File: src/rtl/pe_pkg.sv
// pe_pkg: shared fixed-point helpers for the processing-element array.
package pe_pkg;
   localparam int DEF_WIDTH = 8;
   localparam int DEF_FRAC  = 0;
   localparam int MAXW      = 64;
   typedef logic signed [MAXW-1:0] wide_t;
   function automatic wide_t smax(input int w);
      return (wide_t'(1) <<< (w - 1)) - wide_t'(1);
   endfunction
   function automatic wide_t smin(input int w);
      return -(wide_t'(1) <<< (w - 1));
   endfunction
   function automatic wide_t clamp(input wide_t v, input int w);
      return v > smax(w) ? smax(w) : v < smin(w) ? smin(w) : v;
   endfunction
   // half-LSB of the output format, added before the shift for round half-up
   function automatic wide_t rnd_const(input int f);
      return f > 0 ? wide_t'(1) <<< (f - 1) : '0;
   endfunction
   localparam wide_t DEF_MAX = smax(DEF_WIDTH);
   localparam wide_t DEF_MIN = smin(DEF_WIDTH);
endpackage

File: src/rtl/pe_fixmul_sat.sv
// pe_fixmul_sat: combinational y + scale(a*b) with optional rounding and saturation.
module pe_fixmul_sat
   import pe_pkg::*;
#(
   parameter int WIDTH    = DEF_WIDTH,
   parameter int FRAC_BIT = DEF_FRAC
) (
   input  logic signed [WIDTH-1:0] a,
   input  logic signed [WIDTH-1:0] b,
   input  logic signed [WIDTH-1:0] y,
   input  logic                    rnd_en,
   input  logic                    sat_en,
   output logic signed [WIDTH-1:0] result,
   output logic                    ovf_raw
);
   localparam int PW = 2 * WIDTH;
   localparam wide_t YMAX = smax(WIDTH);
   localparam wide_t YMIN = smin(WIDTH);
   logic signed [PW-1:0] p, pr, s, rc;
   logic signed [PW:0]   r;
   wide_t                rw;
   assign rc      = PW'(rnd_const(FRAC_BIT));
   assign p       = a * b;
   assign pr      = p + (rnd_en ? rc : '0);
   assign s       = pr >>> FRAC_BIT;
   assign r       = (PW+1)'(y) + (PW+1)'(s);
   assign rw      = wide_t'(r);
   assign ovf_raw = rw > YMAX || rw < YMIN;
   assign result  = sat_en ? WIDTH'(clamp(rw, WIDTH)) : r[WIDTH-1:0];
endmodule

File: src/rtl/pe_pipe.sv
// pe_pipe: registered systolic PE with double-buffered weight, rounding,
// saturation and a sticky overflow flag.
module pe_pipe
   import pe_pkg::*;
#(
   parameter int WIDTH    = DEF_WIDTH,
   parameter int FRAC_BIT = DEF_FRAC
) (
   input  logic             clk,
   input  logic             rst,
   input  logic             en,
   input  logic             valid_in,
   input  logic [WIDTH-1:0] a_in,
   input  logic [WIDTH-1:0] y_in,
   output logic             valid_out,
   output logic [WIDTH-1:0] a_out,
   output logic [WIDTH-1:0] y_out,
   input  logic             b_wr,
   input  logic [WIDTH-1:0] b_in,
   output logic [WIDTH-1:0] b_out,
   input  logic             b_swap,
   input  logic             rnd_en,
   input  logic             sat_en,
   output logic             ovf,
   input  logic             ovf_clr
);
   logic [WIDTH-1:0] shadow, active, res;
   logic             ovf_raw, acc;
   pe_fixmul_sat #(.WIDTH(WIDTH), .FRAC_BIT(FRAC_BIT)) u_mul (
      .a(a_in), .b(active), .y(y_in), .rnd_en(rnd_en), .sat_en(sat_en),
      .result(res), .ovf_raw(ovf_raw)
   );
   assign acc   = en && valid_in;
   assign b_out = shadow;
   // the datapath reads the pre-edge active weight, so a sample on a swap edge uses the old one
   always_ff @(posedge clk or posedge rst) begin
      if (rst) begin
         valid_out <= 1'b0;
         a_out     <= '0;
         y_out     <= '0;
         shadow    <= '0;
         active    <= '0;
         ovf       <= 1'b0;
      end else begin
         if (b_wr) shadow <= b_in;
         if (b_swap) active <= shadow;
         if (en) valid_out <= valid_in;
         if (acc) begin
            a_out <= a_in;
            y_out <= res;
         end
         if (acc && ovf_raw) ovf <= 1'b1;
         else if (ovf_clr) ovf <= 1'b0;
      end
   end
endmodule

File: config.mk
export PLATFORM = ihp-sg13g2
export DESIGN_NAME = pe_pipe
export DESIGN_NICKNAME = d
export VERILOG_FILES = /design/src/rtl/pe_pkg.sv /design/src/rtl/pe_fixmul_sat.sv /design/src/rtl/pe_pipe.sv
export SDC_FILE = /design/constraint.sdc
export NUM_CORES = 1
export LEC_CHECK = 0
export BUFFER_PORTS_ARGS = -buffer_cell sg13g2_buf_2
export CORE_MARGIN = 20
export CORE_UTILIZATION = 40
export CTS_BUF_LIST = sg13g2_buf_2 sg13g2_buf_4 sg13g2_buf_8
export CTS_CLUSTER_SIZE = 8
export DETAILED_ROUTE_END_ITERATION = 8
export SYNTH_ARGS = -nofsm -noshare
export SYNTH_HDL_FRONTEND = slang
export SYNTH_SLANG_ARGS = --single-unit
File: constraint.sdc
create_clock -name clk -period 3.7 [get_ports clk]
set_clock_uncertainty 0.1 [all_clocks]
set_input_delay 0.37 -clock clk [delete_from_list [all_inputs] [get_ports clk]]
set_output_delay 0.37 -clock clk [all_outputs]
set_load 0.05 [all_outputs]
File: ihp-sg13g2_excerpts/config.mk
# Some lines of ihp-sg13g2/config.mk
# The design's config.mk overrides what is set with ?=.
export DONT_USE_CELLS += \
sg13g2_lgcp_1 \
sg13g2_sighold \
sg13g2_slgcp_1 \
sg13g2_dfrbp_2
export IO_PLACER_V ?= Metal2
export IO_PLACER_H ?= Metal3
export CORE_MARGIN ?= 17.5
export PLACE_DENSITY ?= 0.65
export MIN_ROUTING_LAYER    ?= Metal2
export MAX_ROUTING_LAYER    ?= Metal5
File: ihp-sg13g2_excerpts/tech.lef
# Some lines of ihp-sg13g2/lef/sg13g2_tech.lef
LAYER Metal1
  TYPE ROUTING ;
  DIRECTION HORIZONTAL ;
  PITCH 0.42 ;
  WIDTH 0.16 ;
END Metal1
LAYER Metal2
  TYPE ROUTING ;
  DIRECTION VERTICAL ;
  PITCH 0.48 ;
  WIDTH 0.20 ;
END Metal2
LAYER Metal3
  TYPE ROUTING ;
  DIRECTION HORIZONTAL ;
  PITCH 0.42 ;
  WIDTH 0.20 ;
END Metal3
LAYER Metal4
  TYPE ROUTING ;
  DIRECTION VERTICAL ;
  PITCH 0.48 ;
  WIDTH 0.20 ;
END Metal4
LAYER Metal5
  TYPE ROUTING ;
  DIRECTION HORIZONTAL ;
  PITCH 0.42 ;
  WIDTH 0.20 ;
END Metal5
# Some lines of ihp-sg13g2/lef/sg13g2_stdcell.lef
SITE CoreSite
  CLASS CORE ;
  SIZE 0.48 BY 3.78 ;
END CoreSite
File: ihp-sg13g2_excerpts/setRC.tcl
# Some lines of ihp-sg13g2/setRC.tcl
# Resistance in kohm and capacitance in pF, per um of wire. Final timing uses extracted values instead.
set_layer_rc -layer Metal2 -resistance 2.53519E-03 -capacitance 1.69121E-04
set_layer_rc -layer Metal3 -resistance 1.54329E-03 -capacitance 1.82832E-04
set_layer_rc -layer Metal4 -resistance 6.31424E-04 -capacitance 1.66454E-04
set_layer_rc -layer Metal5 -resistance 6.84051E-04 -capacitance 8.57431E-05
set_wire_rc -signal -resistance 2.07259E-03 -capacitance 1.73072E-04
set_wire_rc -clock -resistance 2.48603E-03 -capacitance 1.44812E-04
File: ihp-sg13g2_excerpts/cells.lib
/* Excerpt of the cell library that the flow read, with its values unchanged. Cells: for some kinds
   of gate, the type with the most total area after synthesis of the first run. It also covers part
   of the worst setup path after synthesis of the first run. Delay tables are given for some arcs of
   that path, cut to the rows and columns near its slews and loads. Of an arc's conditions, only
   those that set its delay on the path are kept. Everything else is left out. */
/* ihp-sg13g2/lib/sg13g2_stdcell_typ_1p20V_25C.lib */
library (sg13g2_stdcell_typ_1p20V_25C) {
  delay_model : table_lookup;
  capacitive_load_unit (1,pf);
  leakage_power_unit : "1pW";
  time_unit : "1ns";
  voltage_unit : "1V";
  nom_temperature : 25;
  nom_voltage : 1.2;
  operating_conditions (sg13g2_stdcell_typ_1p20V_25C) {
    process : 1;
    temperature : 25;
    voltage : 1.2;
  }
  lu_table_template (TIMING_DELAY_7x7ds1) {
    variable_1 : input_net_transition;
    variable_2 : total_output_net_capacitance;
  }
  cell (sg13g2_a221oi_1) {
    area : 14.5152;
    pin (Y) {
      direction : "output";
      function : "!((A1*A2)+(B1*B2)+C1)";
      max_capacitance : 0.3;
      timing () {
        related_pin : "B1";
        timing_sense : negative_unate;
        timing_type : combinational;
        when : "(A1 * !A2 * B2 * !C1)";
        cell_rise (TIMING_DELAY_7x7ds1) {
          index_1 ("0.0186, 0.0966, 0.174");
          index_2 ("0.001, 0.0234");
          values ( \
            "0.0954356, 0.296232", \
            "0.122105, 0.32595", \
            "0.141586, 0.351917" \
          );
        }
      }
    }
    pin (A1) {
      direction : "input";
      capacitance : 0.00296655;
    }
    pin (A2) {
      direction : "input";
      capacitance : 0.00300247;
    }
    pin (B1) {
      direction : "input";
      capacitance : 0.00292453;
    }
    pin (B2) {
      direction : "input";
      capacitance : 0.00302059;
    }
    pin (C1) {
      direction : "input";
      capacitance : 0.0028559;
    }
  }
  cell (sg13g2_buf_8) {
    area : 23.5872;
    pin (X) {
      direction : "output";
      function : "A";
      max_capacitance : 2.4;
      timing () {
        related_pin : "A";
        timing_sense : positive_unate;
        timing_type : combinational;
        cell_rise (TIMING_DELAY_7x7ds1) {
          index_1 ("0.0186, 0.0966, 0.174");
          index_2 ("0.001, 0.1872");
          values ( \
            "0.0558704, 0.128711", \
            "0.0936785, 0.167695", \
            "0.118276, 0.194256" \
          );
        }
      }
    }
    pin (A) {
      direction : "input";
      capacitance : 0.00856578;
    }
  }
  cell (sg13g2_dfrbpq_1) {
    area : 48.9888;
    cell_leakage_power : 510.516;
    pin (Q) {
      direction : "output";
      function : "IQ";
      max_capacitance : 0.3;
    }
    pin (CLK) {
      direction : "input";
      capacitance : 0.00276968;
    }
    pin (D) {
      direction : "input";
      capacitance : 0.00141962;
    }
    pin (RESET_B) {
      direction : "input";
      capacitance : 0.00508666;
    }
    ff (IQ,IQN) {
      clear : "RESET_B'";
      clocked_on : "CLK";
      next_state : "D";
    }
  }
  cell (sg13g2_nand2_1) {
    area : 7.2576;
    pin (Y) {
      direction : "output";
      function : "!(A*B)";
      max_capacitance : 0.3;
      timing () {
        related_pin : "B";
        timing_sense : negative_unate;
        timing_type : combinational;
        cell_fall (TIMING_DELAY_7x7ds1) {
          index_1 ("0.0186, 0.0966, 0.174");
          index_2 ("0.001, 0.0234");
          values ( \
            "0.0350609, 0.128175", \
            "0.0596944, 0.16506", \
            "0.0739712, 0.196359" \
          );
        }
      }
    }
    pin (A) {
      direction : "input";
      capacitance : 0.00288593;
    }
    pin (B) {
      direction : "input";
      capacitance : 0.00297812;
    }
  }
  cell (sg13g2_o21ai_1) {
    area : 9.072;
    cell_leakage_power : 126.64;
    pin (Y) {
      direction : "output";
      function : "!((A1+A2)*B1)";
      max_capacitance : 0.3;
    }
    pin (A1) {
      direction : "input";
      capacitance : 0.00337155;
    }
    pin (A2) {
      direction : "input";
      capacitance : 0.0033406;
    }
    pin (B1) {
      direction : "input";
      capacitance : 0.00320963;
    }
  }
  cell (sg13g2_xnor2_1) {
    area : 14.5152;
    cell_leakage_power : 194.767;
    pin (Y) {
      direction : "output";
      function : "!(A^B)";
      max_capacitance : 0.3;
      timing () {
        related_pin : "B";
        timing_sense : positive_unate;
        timing_type : combinational;
        when : "A";
        cell_fall (TIMING_DELAY_7x7ds1) {
          index_1 ("0.0186, 0.0966");
          index_2 ("0.001, 0.0234");
          values ( \
            "0.0719399, 0.16319", \
            "0.103958, 0.197621" \
          );
        }
      }
    }
    pin (A) {
      direction : "input";
      capacitance : 0.00562179;
    }
    pin (B) {
      direction : "input";
      capacitance : 0.00508831;
    }
  }
}
* Yosys cells after proc, flatten, opt, wreduce, memory -nomap -nowiden
Cells that the tools add are included.
Cells by class: $add $sub $neg 1, $mul 1, divide/modulo/power cells 0, order comparisons 2, equality and inequality tests 0, shift-type cells 0, multiplexer cells 5, bitwise operators 0, reductions and logical operators 4
Operators with widths (number):
- two-way mux 8 bit | 3
- adder 8 x 16 -> 17 bit | 1
- > comparator 17 x 8 -> 1 bit (second input constant) | 1
- less-than comparator 17 x 8 -> 1 bit (second input constant) | 1
- multiplier 8 x 8 -> 16 bit | 1
- logical AND 1 bit | 2
- two-way mux 1 bit | 2
- nonzero test 2 bit | 1
- logical OR 1 bit | 1
Storage, ports and cells: bits in registers 34, bits in latches 0, memory bits (writable) 0, bits in read-only memories 0, input port bits 33, output and inout port bits 26, word-level logic and storage cells 19, memories kept 0

* Longest topological paths before layout
Gate-level depths: netlist of the first run.
depth in word-level cells 6, depth in mapped cells 23, depth with buffers taken out 16

* By module
A second synthesis of the first run with hierarchy kept.
Unflattened totals: cells, all modules 873, area total of the unflattened synthesis 10624.0 um2
Modules (own cells, without submodules):
- pe_fixmul_sat | instances 1, cells each 797, area each 8272.6 um2, seq. area each 0.0 um2
- pe_pipe | instances 1, cells each 76, area each 2351.5 um2, seq. area each 1665.6 um2

* Worst setup path before layout of the first run
OpenSTA, ideal clock, no wires.
path type input -> register, from input a_in[6], to register y_out[0], setup time 0.122 ns, arrival 2.955 ns, required time 3.478 ns, path slack 0.523 ns, cell stages on the path 20, buffers on the path 4, cell sequence buf_8 buf_4 nand2_1 xnor2_1 xnor2_1 a21o_1 a22oi_1 xor2_1 xnor2_1 xor2_1 mux2_1 a22oi_1 nand4_1 buf_8 a221oi_1 mux2_1 nand4_1 a22oi_1 buf_4 o21ai_1
On the way: cells in the longest elaborated chain, start to end 6, elaborated cells between the ends (all ways) 7, classes of those cells add/sub (1); mul (1); order compare (2); mux (3)
RTL lines:
- from (decl) | RTL line pe_pipe.sv:13 | input logic [WIDTH-1:0] a_in,
- multiplier 8 x 8 -> 16 bit (*) | RTL line pe_fixmul_sat.sv:23 | assign p = a * b;
- adder 8 x 16 -> 17 bit (*) | RTL line pe_fixmul_sat.sv:26 | assign r = (PW+1)'(y) + (PW+1)'(s);
- less-than comparator 17 x 8 -> 1 bit | RTL line pe_pkg.sv:14 | return v > smax(w) ? smax(w) : v < smin(w) ? smin(w) : v;
- two-way mux 8 bit | RTL line pe_pkg.sv:14
- two-way mux 8 bit (*) | RTL line pe_pkg.sv:14
- two-way mux 8 bit (*) | RTL line pe_fixmul_sat.sv:29 | assign result = sat_en ? WIDTH'(clamp(rw, WIDTH)) : r[WIDTH-1:0];
- to (signal assigned) | RTL line pe_pipe.sv:50 | y_out <= res;
- to (decl) | RTL line pe_pipe.sv:17 | output logic [WIDTH-1:0] y_out,
Every way passes the cells marked *; elsewhere a longest branch is shown, timed or not. A chain may end at the register's enable or synchronous reset.

* Worst setup path after layout of the first run
from input a_in[4], to register y_out[3]
Same word-level chain as after synthesis.

* Cells and area after synthesis of the first run, for the excerpt's cell types
Instances and area:
- dfrbpq_1 | number 34, area of all instances 1665.6 um2
- xnor2_1 | number 97, area of all instances 1408.0 um2
- o21ai_1 | number 91, area of all instances 825.6 um2
- nand2_1 | number 107, area of all instances 776.6 um2
- buf_8 | number 18, area of all instances 424.6 um2
- a221oi_1 | number 14, area of all instances 203.2 um2
- other types (34) | number 507, area of all instances 5498.5 um2
- all cells | number 868, area of all instances 10802.0 um2

* Slew, load and delay along the worst setup path after synthesis of the first run
OpenSTA, ideal clock, no wires.
Start of the path: path type input -> register, input arrival 0.3700 ns
Arc by arc:
- buf_8 | pins A to X, edge in and out rise to rise, input transition 0.0000 ns, fanout 7, load 0.0219 pF, cell delay 0.0550 ns
- buf_4 | pins A to X, edge in and out rise to rise, input transition 0.0236 ns, fanout 10, load 0.0294 pF, cell delay 0.0967 ns
- nand2_1 | pins B to Y, edge in and out rise to fall, input transition 0.0462 ns, fanout 1, load 0.0051 pF, cell delay 0.0615 ns
- xnor2_1 | pins B to Y, edge in and out fall to fall, input transition 0.0435 ns, fanout 1, load 0.0051 pF, cell delay 0.0989 ns
- xnor2_1 | pins B to Y, edge in and out fall to fall, input transition 0.0526 ns, fanout 5, load 0.0174 pF, cell delay 0.1536 ns
- a21o_1 | pins B1 to X, edge in and out fall to fall, input transition 0.1210 ns, fanout 1, load 0.0030 pF, cell delay 0.1360 ns
- a22oi_1 | pins A2 to Y, edge in and out fall to rise, input transition 0.0295 ns, fanout 2, load 0.0103 pF, cell delay 0.1202 ns
- xor2_1 | pins B to X, edge in and out rise to rise, input transition 0.1286 ns, fanout 3, load 0.0117 pF, cell delay 0.1776 ns
- xnor2_1 | pins B to Y, edge in and out rise to rise, input transition 0.1334 ns, fanout 2, load 0.0103 pF, cell delay 0.1458 ns
- xor2_1 | pins B to X, edge in and out rise to rise, input transition 0.1287 ns, fanout 6, load 0.0246 pF, cell delay 0.2527 ns
- mux2_1 | pins S to X, edge in and out rise to fall, input transition 0.2356 ns, fanout 1, load 0.0030 pF, cell delay 0.2114 ns
- a22oi_1 | pins A2 to Y, edge in and out fall to rise, input transition 0.0360 ns, fanout 1, load 0.0031 pF, cell delay 0.0806 ns
- nand4_1 | pins D to Y, edge in and out rise to fall, input transition 0.0768 ns, fanout 1, load 0.0084 pF, cell delay 0.1620 ns
- buf_8 | pins A to X, edge in and out fall to fall, input transition 0.1340 ns, fanout 6, load 0.0168 pF, cell delay 0.1179 ns
- a221oi_1 | pins B1 to Y, edge in and out fall to rise, input transition 0.0264 ns, fanout 2, load 0.0102 pF, cell delay 0.1808 ns
- mux2_1 | pins S to X, edge in and out rise to rise, input transition 0.1956 ns, fanout 2, load 0.0062 pF, cell delay 0.1583 ns
- nand4_1 | pins C to Y, edge in and out rise to fall, input transition 0.0451 ns, fanout 1, load 0.0030 pF, cell delay 0.1043 ns
- a22oi_1 | pins A2 to Y, edge in and out fall to rise, input transition 0.0749 ns, fanout 1, load 0.0039 pF, cell delay 0.1001 ns
- buf_4 | pins A to X, edge in and out rise to rise, input transition 0.0797 ns, fanout 7, load 0.0247 pF, cell delay 0.1231 ns
- o21ai_1 | pins A2 to Y, edge in and out rise to fall, input transition 0.0438 ns, fanout 1, load 0.0014 pF, cell delay 0.0487 ns
At the end point: arrival 2.9549 ns, required time 3.4780 ns, path slack 0.5231 ns

==> results of run 1 <==
-- cell type report --
class	instances	area (sq um)
inverter	26	143.3
clock inverter	6	32.66
timing repair buffer	145	1176
multi-input combinational	729	7891
fill	1713	14940
clock buffer	9	212.3
sequential	34	1666
-- flip-flops by register name, summed over array words and instances, names as in the netlist --
| name | cells |
|---|---|
| valid_out | 1 |
| active | 8 |
| y_out | 8 |
| ovf | 1 |
| a_out | 8 |
| b_out | 8 |
-- synth_stat cells, drive strengths merged, types with 7 or more instances --
cell / number
o21ai: 91
or3: 8
nand2: 115
mux2: 39
nor3: 17
and3: 7
inv: 26
and2: 22
nor4: 8
xor2: 42
a221oi: 14
buf: 79
a21o: 26
and4: 7
or2: 12
dfrbpq: 34
nand3: 34
xnor2: 97
nand4: 19
a22oi: 24
nand2b: 20
nor2: 52
a21oi: 59
nor2b: 9
-- worst max path at each step --
stage / to / slack, ns / depth (start not counted)
after global placement: y_out[3]$_DFFE_PP0P_ / 0.17 / 18
after CTS: y_out[3]$_DFFE_PP0P_ / 0.28 / 21
after detailed placement: y_out[3]$_DFFE_PP0P_ / 0.10 / 21
after global routing: y_out[3]$_DFFE_PP0P_ / 0.0008 / 18
final: y_out[3]$_DFFE_PP0P_ / 0.32 / 18
after floorplan: y_out[0]$_DFFE_PP0P_ / 0.52 / 20
-- metrics by stage --
step / std cells / hold slack [ns]
5_1_grt: 949 / 0.1954
3_3_place_gp: 924 / 0.1715
6_report: 949 / 0.1806
2_1_floorplan: 868 / 0.2707
4_1_cts: 939 / 0.1835
3_5_place_dp: 924 / 0.1761
-- metal layers --
layer	vias to the layer above	global-route usage
Metal5	-	0
Metal4	0	0
Metal3	126	0.09841
Metal2	2585	0.1772
Metal1	3157	-
-- power by group --
group          switching, mW  internal [mW]  total [mW]
logic                   1.50           1.09        2.59
clock network          0.114          0.183       0.299
registers             0.0380          0.600       0.638
-- kinds of logic after synthesis --
family	count (synthesis)	synth area share
xor+xnor	139	0.1868
flops	34	0.1542
mux	39	0.06652
simple gates	337	0.2763
buf+inv	105	0.1157
compound gates	214	0.2005
-- worst max-delay path, stage by stage --
cell and delay, ns:
buf_2 0.09, nand2_1 0.10, o21ai_1 0.32, xnor2_1 0.22, a21oi_1 0.07, a22oi_1 0.14
xor2_1 0.22, xnor2_1 0.18, xor2_1 0.18, mux2_1 0.19, a22oi_1 0.09, nand4_1 0.21
a221oi_1 0.25, mux2_1 0.18, nand4_1 0.12, a22oi_1 0.11, buf_1 0.20, o21ai_1 0.09
-- what timing repair did --
item / 4_1_cts / 5_1_grt
resized for setup: 0 / 5
endpoints found under the setup margin: 0 / 8
setup buffers: 0 / 10
==> impl_metrics.csv, run 1 <==
group,metric,value,unit
global_route,grt_pass1_wl,33.86,mm
timing,hold_violations,0,
hold_path,holdPathStages,2,
clock_tree,htreeDepth,3,
setup_path,rr_startpoint,"active[4]$_DFFE_PP0P_",
pwr,leakage,973.1,nW
clock_tree,clock_sinks,34,
timing,max_freq,296.0,MHz
setup_path,worstRegToRegCells,17,
logic_synthesis,synth_area,10800,sq um
placement,placed_cell_area,10790,sq um
floorplanning,die_h,204.3,microns
setup_path,worstSetupEndpointType,"flip-flop",
final_layout,layout_common_cells,"nand2_1, xnor2_1, o21ai_1",
timing,grt_setup_unrepaired,"no",
final_layout,fin_nets,978,
timing,tns,0,ns
global_route,grt.overflow.total,0,
setup_path,arrival,3.33,ns
drt,routedWlPerCell,21.84,microns
clock_tree,cts_tree,"built",
global_route,antenna_found_initial,0,
setup_path,cp_max_fo,7,
setup_path,r2r-end,"y_out[3]$_DFFE_PP0P_",
drt,routed_via_density,6.183,
logic_synthesis,ys_types,40,
status,status,"finished, final reports clean",
clock_tree,clkTransAtPathRegs,0.03,ns
clock_tree,postCtsHoldBufs,0,
timing,maxSlewViolCount,0,
final_layout,design_area,11120,sq um
setup_path,required,3.65,ns
logic_synthesis,syn_area_per_cell,12.45,sq um
final_layout,post-route-util,0.4267,
drt,drc,0,
drt,firstDrtPassIters,4,
final_layout,area_growth,2.940,%
logic_synthesis,synth_cells,868,
logic_synthesis,ys_warn_count,1,
drt,drt_iter0_drc,273,
job,maxCapViolCount,0,
floorplanning,rows,42,
hold_path,hold_path_class,"flip-flop to flip-flop",
global_route,grt_max_degree,9,
setup_path,reg2reg_slack,0.35,ns
drt,highest_layer,"Metal4",
clock_tree,clk_latency,0.18,ns
clock_tree,cts_buffers,9,
clock_tree,cts_buffer_depth,2,
floorplanning,top_level_ports,59,
final_layout,final_common_cell,"nand2_1",
placement,port_buffers,57,
floorplanning,fp.dieW,204.3,microns
timing,min_period,3.378,ns
timing,worst_pin_slew,0.3549,ns
floorplanning,core,26060,sq um
drt,route.metal4.wl,778,microns
placement,hpwl,17.10,mm
drt,dr_wl_metal3,8.471,mm
drt,ant_nets,0,
timing,setup_ws,0.3221,ns
floorplanning,nWellTaps,0,
drt,vias,5868,
pwr,powerDensity,317.1,nW/um^2
timing,fin_crit_sh,0.9129,
logic_synthesis,ys_ff_latch,34,
floorplanning,die-area,41750,sq um
global_route,grt_pass1_vias,5702,
hold_path,hp-start,"a_out[0]$_DFFE_PP0P_",
timing,maxSlewHeadroom,0.8585,
placement,globalplace.congestion,0.5274,
pwr,ir_drop,12450,uV
logic_synthesis,syn_nets,901,
timing,drv_fanout,0,
drt,routed_wirelength,20.72,mm
setup_path,critical_path_class,"primary input to flip-flop",
clock_tree,cts.root.buffer_cell,"buf_8",
placement,dp_slack,0.1000,ns
final_layout,drive_above_1_share,0.1096,
timing,setup_viol_count_final,0,
logic_synthesis,ys_seq_area_frac,0.1542,
hold_path,holdPathEnd,"a_out[0]$_DFFE_PP0P_",
pwr,finalPower,3.526,mW
logic_synthesis,synthTopCellsByArea,"dfrbpq_1, xnor2_1, o21ai_1, nand2_1, xor2_1",
global_route,grt_util_all_layers,0.06665,
logic_synthesis,synth_top_area_frac,0.1542,
logic_synthesis,yosys_most_used_dff,"dfrbpq_1",
logic_synthesis,yosys.area.top_type,"dfrbpq_1",
final_layout,diodes,0,
floorplanning,start_util,0.4145,
setup_path,cp-start-kind,"primary input",
setup_path,crit_start,"a_in[4]",
drt,wl_metal2,11.48,mm
Power figures use the tool's default switching activity.
==> run 2: changes to the inputs <==
- CORE_UTILIZATION: 40 -> 34
- SKIP_CTS_REPAIR_TIMING: default -> 1
==> run 2 against run 1 <==
  * Fmax up 1.6%
  * Worst hold slack improved by 0.0035 ns
  * Highest routed layer unchanged
  * Clock-buffer cell count is the same
  * Final cell count grew 0.84%
  * Combinational power increased by 2%
  * Sequential cell count stayed put
  * First-iteration DRC count increased by 17%
  * Critical path depth increased by 1
  * Non-clock buffer count grew 8
  * Routed wire length rose by 1.6%
  * Critical endpoint is now y_out[2]$_DFFE_PP0P_
  * Via count grew 1.3%
==> impl_metrics.csv, run 2 (synthesis results as in run 1) <==
group,metric,value,unit
setup_path,cp_max_fo,8,
setup_path,cpMostUsedCell,"xnor2_1",
clock_tree,cts_tree,"built",
floorplanning,core,30960,sq um
timing,maxSlewViolCount,0,
drt,drc,0,
timing,grt_setup_unrepaired,"no",
setup_path,required,3.64,ns
drt,wl_metal2,11.77,mm
setup_path,slowest_stage,"xnor2_1",
clock_tree,cts.root.buffer_cell,"buf_8",
setup_path,cp_cell_sequence,"buf_2, and2_1, a22oi_1, buf_1, xnor2_1, xnor2_1, xnor2_1, xnor2_1, nand2b_1, nor3_1, nor4_2, xnor2_1, nand4_1, nor4_1, or3_2, nand4_1, a22oi_1, buf_2, o21ai_1",
placement,port_buffers,57,
floorplanning,fp.dieW,218.3,microns
hold_path,holdPathStages,2,
global_route,grt_util_all_layers,0.05892,
final_layout,fin_nets,986,
hold_path,holdPathEnd,"y_out[7]$_DFFE_PP0P_",
floorplanning,die-area,47630,sq um
setup_path,path_delay_family,"simple AND/OR/NAND/NOR gates",
timing,hold_violations,0,
hold_path,hold_path_class,"flip-flop to flip-flop",
clock_tree,htreeDepth,3,
final_layout,final_common_cell,"nand2_1",
pwr,powerDensity,319.4,nW/um^2
timing,timing.hold.ws,0.1840,ns
drt,routed_wirelength,21.06,mm
setup_path,reg2reg_slack,0.38,ns
pwr,finalPower,3.573,mW
drt,vias,5943,
placement,place_inst,927,
final_layout,area_growth,3.561,%
status,status,"finished, final reports clean",
setup_path,worstRegToRegCells,21,
global_route,grt_pass1_wl,33.98,mm
hold_path,hp-start,"y_out[7]$_DFFE_PP0P_",
floorplanning,top_level_ports,59,
placement,placed_cell_area,10810,sq um
floorplanning,die_h,218.3,microns
drt,dr_wl_metal3,8.745,mm
setup_path,r2r-end,"y_out[2]$_DFFE_PP0P_",
final_layout,stdcell_count,957,
floorplanning,nWellTaps,0,
global_route,grt_max_degree,9,
final_layout,drive_above_1_share,0.1097,
final_layout,design_area,11190,sq um
drt,route.metal4.wl,548,microns
timing,tns,0,ns
setup_path,rr_startpoint,"active[6]$_DFFE_PP0P_",
job,maxCapViolCount,0,
clock_tree,clkTransAtPathRegs,0.03,ns
setup_path,slowest_delay,0.25,ns
clock_tree,clk_latency,0.17,ns
timing,min_period,3.325,ns
setup_path,critical_path_class,"primary input to flip-flop",
placement,hpwl,17.57,mm
timing,worst_pin_slew,0.3546,ns
setup_path,arrival,3.27,ns
drt,ant_nets,0,
pwr,leakage,1277,nW
placement,globalplace.congestion,0.5283,
global_route,grt.overflow.total,0,
setup_path,path_buf_inv,3,
floorplanning,rows,46,
global_route,grt_pass1_vias,5717,
final_layout,diodes,0,
timing,fin_crit_sh,0.8987,
timing,max_freq,300.7,MHz
drt,drt_iter0_drc,319,
global_route,antenna_found_initial,0,
setup_path,cp-start-kind,"primary input",
timing,setup_viol_count_final,0,
pwr,ir_drop,4195,uV
floorplanning,start_util,0.3489,
clock_tree,cts_buffers,9,
drt,firstDrtPassIters,4,
timing,drv_fanout,0,
drt,routedWlPerCell,22.01,microns
final_layout,layout_common_cells,"nand2_1, xnor2_1, o21ai_1",
clock_tree,clock_sinks,34,
clock_tree,cts_buffer_depth,2,
setup_path,worstSetupEndpointType,"flip-flop",
drt,routed_via_density,6.210,
timing,maxSlewHeadroom,0.8586,
==> run 2: through the flow <==
step | util | worst slack, ns
2_1_floorplan | - | 0.5231
3_3_place_gp | 0.3491 | 0.1518
3_5_place_dp | 0.3491 | 0.07493
4_1_cts | 0.3570 | 0.2078
5_1_grt | 0.3613 | 0.01059
6_report | 0.3613 | 0.3748
==> run 2: report_power, final <==
part | switching, mW | internal, mW
combinational | 1.52 | 1.12
clock | 0.111 | 0.183
sequential | 0.0377 | 0.600
==> run 2: worst max-delay path by stage <==
stage / start / endpoint / slack (ns) / cells past startpoint
2_1_floorplan: a_in[6] / y_out[0]$_DFFE_PP0P_ / 0.52 / 20
3_3_place_gp: a_in[4] / y_out[4]$_DFFE_PP0P_ / 0.15 / 18
3_5_place_dp: a_in[4] / y_out[4]$_DFFE_PP0P_ / 0.07 / 18
4_1_cts: active[6]$_DFFE_PP0P_ / y_out[2]$_DFFE_PP0P_ / 0.21 / 18
5_1_grt: active[6]$_DFFE_PP0P_ / y_out[2]$_DFFE_PP0P_ / 0.01 / 20
6_report: a_in[7] / y_out[2]$_DFFE_PP0P_ / 0.37 / 19
==> run 2: final cells by class <==
cell class | count | area (sq um)
clock buffer | 9 | 212.3
clock inverter | 6 | 32.66
fill | 2078 | 19780
inverter | 26 | 143.3
multi-input combinational | 729 | 7893
sequential | 34 | 1666
timing repair buffer | 153 | 1241
==> run 2: tightest hold or removal path, cell delays in order (launching register included) <==
cell and delay [ns]:
dfrbpq_1 0.18, nand2_1 0.04, o21ai_1 0.04
==> run 2: layer usage <==
layer / share of wire / vias to the layer above / GRT usage
Metal2: 0.56 / 2685 / 0.1537
Metal5: 0 / - / 0
Metal1: - / 3170 / -
Metal3: 0.42 / 88 / 0.08920
Metal4: 0.026 / 0 / 0
==> run 3: changes to the inputs <==
- CORE_UTILIZATION: 34 -> 64
- PLACE_DENSITY: default -> 0.84
==> run 3 against run 2 <==
  * Global-route usage grew 4.4 points
  * Largest power group unchanged
  * Routed wire length increased by 5.0%
  * Fmax shrank 2.7%
  * Non-clock buffer count shrank 18
  * Largest cell class unchanged
  * Critical endpoint is now ovf$_DFFE_PP0P_
  * Sequential cell count unchanged
==> impl_metrics.csv, run 3 (synthesis results as in run 1) <==
group,metric,value,unit
status,status,"finished, final reports clean",
timing,drv_fanout,0,
hold_path,hold_path_class,"flip-flop to flip-flop",
floorplanning,die_h,169.9,microns
pwr,powerDensity,320.6,nW/um^2
timing,hold_violations,0,
setup_path,arrival,3.41,ns
clock_tree,cts_tree,"built",
floorplanning,start_util,0.6682,
setup_path,rr_startpoint,"active[0]$_DFFE_PP0P_",
global_route,grt_pass1_vias,5736,
drt,routed_wirelength,22.12,mm
clock_tree,clkTransAtPathRegs,0.04,ns
drt,ant_nets,0,
timing,min_period,3.417,ns
timing,fin_crit_sh,0.9234,
global_route,antenna_found_initial,0,
setup_path,critical_path_class,"flip-flop to flip-flop",
timing,tns,0,ns
timing,max_freq,292.7,MHz
global_route,metal2_usage,0.2851,
floorplanning,top_level_ports,59,
timing,worst_pin_slew,0.3573,ns
clock_tree,htreeDepth,3,
clock_tree,clock_sinks,34,
timing,maxSlewViolCount,0,
setup_path,r2r-end,"ovf$_DFFE_PP0P_",
pwr,leakage,380.9,nW
setup_path,cp_max_fo,8,
setup_path,cp-start-kind,"flip-flop",
clock_tree,clk_latency,0.23,ns
hold_path,holdPathEnd,"a_out[7]$_DFFE_PP0P_",
setup_path,required,3.69,ns
pwr,ir_drop,7670,uV
hold_path,holdPathStages,2,
job,maxCapViolCount,0,
global_route,busiest_layer,"Metal2",
drt,drt_iter0_drc,478,
final_layout,layout_common_cells,"nand2_1, xnor2_1, o21ai_1",
global_route,grt_max_degree,9,
final_layout,final.fill_count,840,
drt,vias,6327,
clock_tree,cts_buffers,9,
setup_path,worstRegToRegCells,20,
drt,drc,0,
final_layout,final_common_cell,"nand2_1",
floorplanning,die-area,28870,sq um
global_route,metal3_usage,0.1382,
hold_path,hp-start,"a_out[7]$_DFFE_PP0P_",
global_route,grt_pass1_wl,35.47,mm
floorplanning,core,16170,sq um
placement,port_buffers,57,
final_layout,diodes,0,
setup_path,worstSetupEndpointType,"flip-flop",
floorplanning,nWellTaps,0,
drt,routedWlPerCell,23.55,microns
timing,setup_viol_count_final,0,
floorplanning,fp.dieW,169.9,microns
placement,globalplace.congestion,0.5583,
global_route,grt_util_metal4,0.008135,
final_layout,fin_nets,968,
drt,routed_via_density,6.738,
timing,timing.hold.ws,0.1917,ns
floorplanning,rows,33,
timing,maxSlewHeadroom,0.8575,
global_route,grt.overflow.total,0,
drt,firstDrtPassIters,5,
final_layout,drive_above_1_share,0.1076,
setup_path,reg2reg_slack,0.28,ns
clock_tree,cts.root.buffer_cell,"buf_4",
final_layout,area_growth,1.612,%
clock_tree,cts_buffer_depth,2,
placement,hpwl,18.46,mm
global_route,grt_util_all_layers,0.1030,
-- run 3: area by class of cell --
class	count	area (sq um)	area share
clock buffers	9	130.6	0.01190
repair buffers	135	1110	0.1012
multi-input cells	729	7894	0.7192
clock inverters	6	32.66	0.002975
flip-flops and latches	34	1666	0.1517
inverters	26	143.3	0.01306
-- run 3: worst max path at each step --
stage / from / endpoint / cells past startpoint
3_5_place_dp: a_in[6] / ovf$_DFFE_PP0P_ / 19
5_1_grt: active[7]$_DFFE_PP0P_ / ovf$_DFFE_PP0P_ / 18
4_1_cts: active[3]$_DFFE_PP0P_ / y_out[3]$_DFFE_PP0P_ / 18
6_report: active[0]$_DFFE_PP0P_ / ovf$_DFFE_PP0P_ / 20
2_1_floorplan: a_in[6] / y_out[0]$_DFFE_PP0P_ / 20
3_3_place_gp: a_in[6] / ovf$_DFFE_PP0P_ / 19
-- run 3: routing by layer --
metal   vias to the layer above  share of wire  routed length (microns)
Metal5                        -        0.00068                       15
Metal4                        2          0.078                     1724
Metal3                      346           0.39                     8577
Metal2                     2841           0.53                    11800
Metal1                     3138              -                        -
-- run 3: per-stage QoR --
| step | std cells | setup WS, ns | util | power, mW | instance area [sq um] |
|---|---|---|---|---|---|
| after global placement | 910 | 0.2150 | 0.6607 | 3.083 | 10680 |
| final | 939 | 0.2832 | 0.6790 | 3.519 | 10980 |
| after detailed placement | 910 | -0.04802 | 0.6607 | 3.219 | 10680 |
| after global routing | 939 | -0.0008507 | 0.6790 | 3.789 | 10980 |
| after CTS | 925 | 0.08636 | 0.6708 | 3.417 | 10840 |
| after floorplan | 868 | 0.5231 | - | 2.846 | 10800 |
-- run 3: report_power, final --
part	switching (mW)	internal, mW
Sequential	0.0400	0.598
Clock	0.0995	0.0941
Combinational	1.57	1.11
Total	1.71	1.81
-- run 3: worst max-delay path: stages (launching register included) --
cell,delay [ns]
dfrbpq_1,0.29
buf_2,0.18
nand2_1,0.10
xnor2_1,0.12
xnor2_1,0.22
xnor2_1,0.27
xnor2_1,0.27
mux2_2,0.18
a21oi_2,0.06
a22oi_1,0.11
a21oi_2,0.16
a22oi_1,0.12
nand4_1,0.10
buf_2,0.11
a221oi_1,0.18
buf_1,0.13
xnor2_1,0.08
a221oi_1,0.16
buf_2,0.17
a221oi_1,0.07
a22oi_1,0.10
